## config.mk

```make
export PLATFORM = asap7
export DESIGN_NAME = dvbc_byte_to_symbol_flat
export DESIGN_NICKNAME = d
export VERILOG_FILES = /design/src/rtl/dvbc_byte_to_symbol_pkg.sv /design/src/rtl/dvbc_byte_to_symbol_if.sv /design/src/rtl/dvbc_byte_to_symbol_diff_enc.sv /design/src/rtl/dvbc_byte_to_symbol.sv /design/src/flat_wrapper.sv
export SDC_FILE = /design/constraint.sdc
export NUM_CORES = 1
export LEC_CHECK = 0
export CORE_MARGIN = 1
export CORE_UTILIZATION = 45
export CORNER = BC
export CTS_CLUSTER_SIZE = 12
export DETAILED_ROUTE_END_ITERATION = 7
export DONT_BUFFER_PORTS = 1
export PLACE_DENSITY = 0.74
export SLEW_MARGIN = 25
export SYNTH_ARGS = -nofsm -noshare
export SYNTH_HDL_FRONTEND = slang
export SYNTH_SLANG_ARGS = --single-unit
```

## constraint.sdc

```tcl
# times in ps, capacitances in fF
create_clock -name clk -period 812 [get_ports clk]
set_clock_uncertainty 5 [all_clocks]
set_input_delay 0 -clock clk [delete_from_list [all_inputs] [get_ports clk]]
set_output_delay 0 -clock clk [all_outputs]
set_load 5 [all_outputs]
```

## src/rtl/dvbc_byte_to_symbol_pkg.sv

```systemverilog
// Shared DVB-C definitions: QAM mode codes, bits-per-symbol lookup and sync byte values.
package dvbc_byte_to_symbol_pkg;

    typedef enum logic [2:0] {
        QAM16  = 3'd0,
        QAM32  = 3'd1,
        QAM64  = 3'd2,
        QAM128 = 3'd3,
        QAM256 = 3'd4
    } qam_mode_e;

    localparam logic [7:0] SYNC_BYTE = 8'h47;
    localparam logic [7:0] SYNC_INV  = 8'hB8;

    function automatic logic [3:0] qam_bits(input qam_mode_e mode);
        logic [3:0] m;
        case (mode)
            QAM16:   m = 4'd4;
            QAM32:   m = 4'd5;
            QAM64:   m = 4'd6;
            QAM128:  m = 4'd7;
            QAM256:  m = 4'd8;
            default: m = 4'd4;
        endcase
        return m;
    endfunction

    // Codes 5..7 are reserved and must leave the active mode untouched.
    function automatic logic qam_mode_legal(input logic [2:0] code);
        return (code <= 3'd4);
    endfunction

endpackage

```

## src/rtl/dvbc_byte_to_symbol_if.sv

```systemverilog
// Byte input / symbol output handshake bundle between interleaver, converter and QAM mapper.
interface dvbc_byte_to_symbol_if;
    import dvbc_byte_to_symbol_pkg::*;

    logic [2:0] qam_mode;
    logic [7:0] in_data;
    logic       in_sync;
    logic       in_valid;
    logic       in_ready;
    logic [7:0] out_sym;
    logic       out_sync;
    logic       out_valid;
    logic       out_ready;

    modport master (
        output qam_mode, in_data, in_sync, in_valid, out_ready,
        input  in_ready, out_sym, out_sync, out_valid
    );

    modport slave (
        input  qam_mode, in_data, in_sync, in_valid, out_ready,
        output in_ready, out_sym, out_sync, out_valid
    );

endinterface

```

## src/rtl/dvbc_byte_to_symbol_diff_enc.sv

```systemverilog
// Differential coder for the two symbol MSBs (rotation-invariant QAM quadrant coding).
module dvbc_diff_enc (
    input  logic a_i,
    input  logic b_i,
    input  logic i_prev_i,
    input  logic q_prev_i,
    output logic i_o,
    output logic q_o
);
    logic d;

    assign d   = a_i ^ b_i;
    assign i_o = d ? (a_i ^ q_prev_i) : (a_i ^ i_prev_i);
    assign q_o = d ? (b_i ^ i_prev_i) : (b_i ^ q_prev_i);

endmodule

```

## src/rtl/dvbc_byte_to_symbol.sv

```systemverilog
// DVB-C byte to m-tuple converter: MSB-first repacking of bytes into 4..8 bit symbols
// with differential coding of the two tuple MSBs and sync-byte tagging.
module dvbc_byte_to_symbol
    import dvbc_byte_to_symbol_pkg::*;
#(
    parameter int unsigned ACC_W     = 24,
    parameter int unsigned INIT_MODE = 2
) (
    input  logic                    clk,
    input  logic                    rst,
    dvbc_byte_to_symbol_if.slave    bus
);

    localparam int unsigned CNT_W    = $clog2(ACC_W + 1);
    localparam int unsigned FILL_MAX = ACC_W - 9;

    // Unread bits are kept left-aligned: acc_q[ACC_W-1 -: cnt_q]; everything below is zero.
    logic [ACC_W-1:0] acc_q, acc_d, acc_sh;
    logic [ACC_W-1:0] tag_q, tag_d, tag_sh;
    logic [CNT_W-1:0] cnt_q, cnt_d, cnt_e;
    qam_mode_e        mode_q, mode_d;
    logic             rdy_q;
    logic [7:0]       sym_q, sym_d;
    logic             sync_q, sync_d;
    logic             vld_q, vld_d;
    logic             ip_q, ip_d;
    logic             qp_q, qp_d;

    logic [3:0]       m;
    logic [2:0]       msb_idx;
    logic [7:0]       top8;
    logic [7:0]       raw;
    logic             fire;
    logic             ext;
    logic             i_bit, q_bit;

    assign m       = qam_bits(mode_q);
    assign msb_idx = 3'(m - 4'd1);
    assign top8    = acc_q[ACC_W-1 -: 8];
    assign fire    = bus.in_valid & rdy_q;
    assign ext     = (cnt_q >= CNT_W'(m)) & (~vld_q | bus.out_ready);

    dvbc_diff_enc u_diff (
        .a_i      (top8[7]),
        .b_i      (top8[6]),
        .i_prev_i (ip_q),
        .q_prev_i (qp_q),
        .i_o      (i_bit),
        .q_o      (q_bit)
    );

    // The new byte lands directly behind whatever survives this cycle's extract.
    always_comb begin
        acc_sh = acc_q;
        tag_sh = tag_q;
        cnt_e  = cnt_q;
        if (ext) begin
            acc_sh = acc_q << m;
            tag_sh = tag_q << m;
            cnt_e  = cnt_q - CNT_W'(m);
        end

        acc_d = acc_sh;
        tag_d = tag_sh;
        cnt_d = cnt_e;
        if (fire) begin
            acc_d = acc_sh | ({bus.in_data, {(ACC_W-8){1'b0}}} >> cnt_e);
            tag_d = tag_sh | ({bus.in_sync, {(ACC_W-1){1'b0}}} >> cnt_e);
            cnt_d = cnt_e + CNT_W'(8);
        end
    end

    always_comb begin
        mode_d = mode_q;
        if ((cnt_q == '0) && !fire && qam_mode_legal(bus.qam_mode)) begin
            mode_d = qam_mode_e'(bus.qam_mode);
        end
    end

    always_comb begin
        sym_d  = sym_q;
        sync_d = sync_q;
        vld_d  = vld_q;
        ip_d   = ip_q;
        qp_d   = qp_q;
        raw    = top8 >> (4'd8 - m);
        if (bus.out_ready) begin
            vld_d = 1'b0;
        end
        if (ext) begin
            raw[msb_idx]        = i_bit;
            raw[msb_idx - 3'd1] = q_bit;
            sym_d  = raw;
            sync_d = tag_q[ACC_W-1];
            vld_d  = 1'b1;
            ip_d   = i_bit;
            qp_d   = q_bit;
        end
    end

    always_ff @(posedge clk or posedge rst) begin
        if (rst) begin
            acc_q  <= '0;
            tag_q  <= '0;
            cnt_q  <= '0;
            mode_q <= qam_mode_e'(3'(INIT_MODE));
            rdy_q  <= 1'b0;
            sym_q  <= '0;
            sync_q <= 1'b0;
            vld_q  <= 1'b0;
            ip_q   <= 1'b0;
            qp_q   <= 1'b0;
        end else begin
            acc_q  <= acc_d;
            tag_q  <= tag_d;
            cnt_q  <= cnt_d;
            mode_q <= mode_d;
            rdy_q  <= (cnt_d <= CNT_W'(FILL_MAX));
            sym_q  <= sym_d;
            sync_q <= sync_d;
            vld_q  <= vld_d;
            ip_q   <= ip_d;
            qp_q   <= qp_d;
        end
    end

    assign bus.in_ready  = rdy_q;
    assign bus.out_sym   = sym_q;
    assign bus.out_sync  = sync_q;
    assign bus.out_valid = vld_q;

endmodule

```

## src/flat_wrapper.sv

```systemverilog
// flat-port wrapper written by rule: the top's interface ports become plain ports
module dvbc_byte_to_symbol_flat import dvbc_byte_to_symbol_pkg::*;
#(
    parameter int unsigned ACC_W     = 24,
    parameter int unsigned INIT_MODE = 2
)
  (clk, rst, bus_qam_mode, bus_in_data, bus_in_sync, bus_in_valid, bus_out_ready, bus_in_ready, bus_out_sym, bus_out_sync, bus_out_valid);
  dvbc_byte_to_symbol_if bus_i ();
  input  logic clk;
  input  logic rst;
  input wire logic [$bits(bus_i.qam_mode)-1:0] bus_qam_mode;
  input wire logic [$bits(bus_i.in_data)-1:0] bus_in_data;
  input wire logic [$bits(bus_i.in_sync)-1:0] bus_in_sync;
  input wire logic [$bits(bus_i.in_valid)-1:0] bus_in_valid;
  input wire logic [$bits(bus_i.out_ready)-1:0] bus_out_ready;
  output wire logic [$bits(bus_i.in_ready)-1:0] bus_in_ready;
  output wire logic [$bits(bus_i.out_sym)-1:0] bus_out_sym;
  output wire logic [$bits(bus_i.out_sync)-1:0] bus_out_sync;
  output wire logic [$bits(bus_i.out_valid)-1:0] bus_out_valid;
  assign bus_i.qam_mode = bus_qam_mode;
  assign bus_i.in_data = bus_in_data;
  assign bus_i.in_sync = bus_in_sync;
  assign bus_i.in_valid = bus_in_valid;
  assign bus_i.out_ready = bus_out_ready;
  assign bus_in_ready = bus_i.in_ready;
  assign bus_out_sym = bus_i.out_sym;
  assign bus_out_sync = bus_i.out_sync;
  assign bus_out_valid = bus_i.out_valid;
  dvbc_byte_to_symbol #(.ACC_W(ACC_W), .INIT_MODE(INIT_MODE)) u_core (.clk(clk), .rst(rst), .bus(bus_i));
endmodule
```

==> results of run 1 <==
==> routing by layer <==
layer | up-vias | wire length (µm) | global-route usage [%]
M1 | 2622 | - | -
M2 | 4057 | 757 | 25.51
M3 | 767 | 1109 | 22.35
M4 | 57 | 336 | 3.002
M5 | 4 | 47 | 2.390
M6 | 4 | 0 | 0
M7 | - | 5 | 0.1158
==> logic make-up (layout without fill, tap and decap cells) <==
logic type | Yosys count | after routing
buffers and inverters | 120 | 134
flip-flops | 66 | 66
AND/OR/NAND/NOR | 234 | 234
other | 1 | 66
XOR/XNOR | 7 | 7
AO/OA/AOI/OAI | 252 | 252
==> critical path: stages, from the launching register on <==
cell	delay, ps
DFFASRHQNx1	44
BUFx3	37
NAND2x1	126
OR4x2	43
NAND2x2	19
INVx3	19
AO32x1	21
BUFx2	14
OA21x2	18
AO221x1	21
BUFx2	14
==> final cells by class <==
class	count	area [µm²]	area share, %
Multi-Input combinational cell	493	52.66	57.11
Sequential cell	66	25.02	27.13
Timing Repair Buffer	55	4.082	4.427
Tap cell	100	2.916	3.162
Inverter	63	2.887	3.130
Tie cell	66	2.887	3.130
Clock buffer	11	1.327	1.439
Clock inverter	5	0.4374	0.4743
==> sequential cells by signal (all words and copies together) (netlist names) <==
register / count
u_core.acc_q: 24
u_core.tag_q: 21
u_core.bus.out_sym: 8
u_core.cnt_q: 5
u_core.mode_q: 3
u_core.bus.in_ready: 1
u_core.bus.out_sync: 1
u_core.bus.out_valid: 1
u_core.ip_q: 1
u_core.qp_q: 1
==> cells in the final DEF (no fill, tap or decap), drive strengths merged, types with 4 or more instances in the layout <==
cell and count:
INV 68, OR2 14, NAND2 45, AOI21 14, OR4 13, AND4 11
BUF 66, DFFASRHQN 66, AND2 26, AOI22 4, AND3 54, AO21 67
OAI21 11, OR3 48, XNOR2 4, NOR2 14, AO222 6, TIEHI 66
OA211 49, AO32 22, AOI211 7, AO221 30, OA21 26
==> worst paths after layout <==
kind,start,endpoint,slack (ps),depth (start not counted)
max in group asynchronous,rst,u_core.mode_q[1],747,5
worst max register to register,u_core.mode_q[2],u_core.acc_q[9],376,10
worst min register to register,u_core.bus.out_sym[7],u_core.bus.out_sym[7],33,1
min in group asynchronous,rst,u_core.tag_q[10],4,5
worst max-delay path,u_core.mode_q[2],u_core.acc_q[9],376,10
worst min-delay path,bus_in_data[0],u_core.acc_q[12],0.2,5
==> metrics by stage <==
stage	hold slack (ps)	setup slack (ps)	area, µm²	std cells	util, %
after floorplan	-0.1165	533.9	87.82	745	-
after global placement	-2.705	426.4	86.81	793	47.07
after detailed placement	-2.365	418.4	86.81	793	47.07
after CTS	0.3933	399.1	92.22	859	50.00
after global routing	0.3445	376.7	92.22	859	50.00
final	0.1565	375.7	92.22	859	50.00
==> power groups by stage <==
stage	Combinational, W	Sequential (W)	Clock, W
3_3_place_gp	0.000954	0.000261	0
6_report	0.00101	0.000259	0.0000955
3_5_place_dp	0.000963	0.000262	0
2_1_floorplan	0.000898	0.000250	0
5_1_grt	0.00104	0.000263	0.000100
4_1_cts	0.000996	0.000258	0.0000962
==> repair_timing <==
item | CTS | global route
endpoints found under the setup margin | 0 | 0
hold endpoints to repair | 70 | 0
hold buffers | 50 | 0
==> run_results.csv, run 1 <==
group,metric,value,unit
die,die_height,15.74,µm
layout,final_nets,770,
sta,rsz0062_at_grt,"no",
layout,antennaDiodeCount,0,
synth,yosys-top-cells-count,"67 x AO21x1, 66 x DFFASRHQNx1, 57 x INVx1, 54 x AND3x1, 50 x BUFx2",
min_path,min_path_type,"input port to register",
setup_path,setup.worst_path.end_class,"register",
clock_tree,cts_resized,0,
sta,min_period_over_period,53.73,%
detailed_routing,drc_errors,0,
clock_tree,cts_buffers,9,
detailed_routing,routedWlPerCell,2.626,µm
die,num_rows,50,
grt,grt_max_degree,61,
synth,synth-compound-area-share,35.42,%
power,ir_worst_vdd,3.051,mV
setup_path,crit_type,"register to register",
synth,ys.flop_type,"DFFASRHQNx1",
synth,synth.distinct_cells,42,
setup_path,crit_path_start_kind,"register",
sta,hold_viol,0,
setup_path,cp.arrival,466,ps
job,max_cap_viol_count,0,
power,p_total,0.001367,W
placed_design,dp_hpwl,1504,µm
synth,synthXorXnorAreaFrac,1.338,%
synth,synth_comb_area_leader,"compound AO/OA/AOI/OAI gates",
clock_tree,tritoncts,"done",
synth,yosysMostFrequentCell,"AO21x1",
synth,ys_ff_latch,66,
clock_tree,cts_setup_buffers,0,
grt,grt_pass1_wl,3462,µm
grt,grt_pass1_vias,6551,
synth,avgSynthCellArea,0.1250,µm²
synth,yosys.area_share.simple,25.22,%
sta,drv_slew,0,
synth,synth.area.top_cells,"DFFASRHQNx1 29%, AO21x1 6.9%, OA211x2 6.7%",
die,initial_core_util,46.07,%
sta,tightest_slew,215.3,ps
power,switching_share,48.48,%
detailed_routing,drt_iter0_markers,434,
detailed_routing,dr.pass1.iters,4,
clock_tree,cts-root-buf,"BUFx4",
synth,ys_warn_count,1,
detailed_routing,ant_nets,0,
die,coreArea,184.4,µm²
layout,nFillCells,953,
power,p_per_area,14830,mW/mm²
sta,tns,0,ps
sta,setup_viol,0,
die,fp.dieW,15.74,µm
placed_design,gp_congestion,0.6275,
power,pwr-share-clk,7.0,%
power,p_int,0.0007043,W
layout,area_growth,8.528,%
grt,gr-total-overflow,0,
power,p_comb_share,74.1,%
synth,netlist.area_leader.share,29.44,%
clock_tree,worstSkewPairLatency,49,ps
synth,ys_async_sr_fraction,100.0,%
synth,netlist_area,84.97,µm²
synth,yosys.area_share.adder,0,%
detailed_routing,vias,7511,
run_status,status,"finished clean",
sta,fmax,2292,MHz
clock_tree,clockBufferDepth,2,
die,die_area,247.8,µm²
placed_design,port_buffers,0,
synth,postSynthCellCount,680,
layout,drive_gt1_share,28.46,%
setup_path,cp_max_fo,60,
grt,grtUsageTotal,10.97,%
power,power.switching,0.0006629,W
die,ios,27,
clock_tree,htreeDepth,3,
clock_tree,cts_sinks,66,
synth,synth-seq-area-share,29.44,%
power,leakage,47.18,nW
detailed_routing,vias_per_cell,8.744,
detailed_routing,wl,2256,µm
power,p_seq_share,19.0,%
sta,fin_crit,436.3,ps
sta,relSlewSlack,32.71,%
synth,yosysTopAreaCell,"DFFASRHQNx1",
setup_path,critPathRequiredTime,842,ps
clock_tree,clk_pin_slew,19,ps
(Power assumes the default switching activity.)
==> inputs of run 2 (changes only) <==
- PLACE_DENSITY: 0.74 -> 0.76
- clock period: 812 -> 390 ps (I/O delays scaled with it)
==> run_results.csv, run 2 (synthesis results as in run 1) <==
group,metric,value,unit
clock_tree,cts_buffers,9,
setup_path,crit_family,"simple AND/OR/NAND/NOR gates",
detailed_routing,routedWlPerCell,2.608,µm
setup_path,cp_max_fo,29,
setup_path,rrSetupSlack,24,ps
sta,min_period_over_period,93.86,%
sta,fmax,2732,MHz
detailed_routing,m3_length,1107,µm
layout,final_common_cell,"AO21x1",
setup_path,crit_type,"register to register",
setup_path,critPathBufInv,4,
setup_path,cp_slowest_cell,"AND2x2",
setup_path,crit_end,"u_core.acc_q[9]",
detailed_routing,wl,2251,µm
die,die_height,15.74,µm
power,p_per_area,30830,mW/mm²
placed_design,dp_cells,801,
placed_design,dp_hpwl,1555,µm
clock_tree,clk_pin_slew,16,ps
layout,mostFrequentLayoutCells,"67 x AO21x1, 66 x DFFASRHQNx1, 66 x TIEHIx1",
clock_tree,clockBufferDepth,2,
layout,drive_gt1_share,28.83,%
detailed_routing,drt_iter0_markers,218,
power,ir_worst_vdd,7.615,mV
die,coreArea,184.4,µm²
layout,area_growth,9.352,%
detailed_routing,wl_m4,350,µm
grt,grt_pass1_wl,3449,µm
setup_path,crit_path_cell_trace,"INVx2 > AND2x2 > XNOR2x1 > OR3x1 > XNOR2x2 > INVx3 > AND2x2 > AND3x1 > BUFx2 > AO221x1 > BUFx2",
clock_tree,cts-root-buf,"BUFx4",
setup_path,reg2reg_depth,11,
grt,grtUsageTotal,10.99,%
layout,layoutNonFillerInstCount,863,
layout,regMostFlops,"u_core.acc_q",
setup_path,r2r-end,"u_core.acc_q[9]",
sta,drv_slew,0,
clock_tree,cts_resized,0,
power,leakage,47.87,nW
clock_tree,htreeDepth,3,
grt,grt_max_degree,53,
run_status,status,"finished clean",
detailed_routing,ant_nets,0,
setup_path,r2r-start,"u_core.mode_q[1]",
grt,gr-total-overflow,0,
die,ios,27,
setup_path,setup.worst_path.end_class,"register",
sta,relSlewSlack,56.92,%
clock_tree,cts_sinks,66,
die,num_rows,50,
clock_tree,tritoncts,"done",
placed_design,gp_congestion,0.6255,
layout,final_nets,774,
layout,largest_reg_flops,24,
setup_path,slowest_delay,51,ps
setup_path,cp.arrival,395,ps
layout,antennaDiodeCount,0,
grt,grt_pass1_vias,6610,
sta,setup_viol,0,
detailed_routing,drc_errors,0,
job,max_cap_viol_count,0,
setup_path,crit_start,"u_core.mode_q[1]",
sta,fin_crit,366.0,ps
setup_path,crit_path_start_kind,"register",
detailed_routing,dr.pass1.iters,4,
setup_path,cp.depth,11,
layout,nFillCells,917,
die,initial_core_util,46.07,%
sta,tightest_slew,137.8,ps
sta,hold_viol,0,
min_path,min_path_type,"input port to register",
detailed_routing,wl_m2,733,µm
sta,rsz0062_at_grt,"no",
placed_design,port_buffers,0,
sta,tns,0,ps
clock_tree,worstSkewPairLatency,48,ps
die,die_area,247.8,µm²
detailed_routing,vias_per_cell,8.751,
die,fp.dieW,15.74,µm
detailed_routing,vias,7552,
setup_path,critPathRequiredTime,419,ps
run 2: cell count changes in the layout (fill, tap and decap cells not counted), sizes merged:
cell / before / now
INV: 68 / 63
BUF: 66 / 75
run 2: metal layers:
metal | global-route usage [%] | part of all wire (%)
M7 | 0 | 0
M6 | 0 | 0.044
M5 | 2.887 | 2.6
M4 | 3.305 | 16
M3 | 22.25 | 49
M2 | 25.06 | 33
run 2: how the worst min path moves through the flow:
stage / start / to / slack, ps / cells after the start
4_1_cts: bus_in_sync / u_core.tag_q[19] / 0.2 / 4
5_1_grt: bus_in_sync / u_core.tag_q[19] / 0.4 / 4
6_report: bus_in_sync / u_core.tag_q[15] / 1 / 4
3_5_place_dp: bus_qam_mode[2] / u_core.mode_q[2] / 0.2 / 1
3_3_place_gp: bus_qam_mode[1] / u_core.mode_q[1] / 0.08 / 1
2_1_floorplan: bus_qam_mode[2] / u_core.mode_q[2] / -0.1 / 1
run 2: area by class of cell:
cell class / count / area (µm²) / area share [%]
multi-input cells: 493 / 52.66 / 56.68
flip-flops and latches: 66 / 25.02 / 26.93
repair buffers: 59 / 4.491 / 4.833
well taps: 100 / 2.916 / 3.138
inverters: 63 / 2.887 / 3.107
tie cells: 66 / 2.887 / 3.107
clock buffers: 16 / 2.056 / 2.212
run 2: where the power goes:
part           leakage [nW]  switching [W]  internal (W)  total [W]
Combinational          38.7        0.00116      0.000952    0.00211
Sequential             7.51       0.000117      0.000418   0.000535
Clock                  1.69      0.0000926      0.000130   0.000222
run 2: metrics by stage:
stage                     power [W]  cell area [µm²]  hold WS [ps]  utilization [%]  worst slack, ps
after detailed placement   0.002556            87.51        0.1874            47.45            49.35
after CTS                  0.002832            92.92        0.1730            50.38            27.20
after global routing       0.002944            92.92        0.3833            50.38            16.21
after global placement     0.002536            87.51       0.08079            47.45            57.53
final                      0.002865            92.92         1.246            50.38            23.95
after floorplan            0.002390            87.82       -0.1165                -            111.9
run 2: tightest hold or removal path: stages:
cell     delay (ps)
BUFx2            11
BUFx2            16
AND3x1           18
AO221x1          20
run 2: timing repair:
| item | in CTS | in global routing |
|---|---|---|
| hold buffers | 46 | 0 |
| setup buffers | 0 | 0 |
| endpoints found under the hold margin | 87 | 0 |
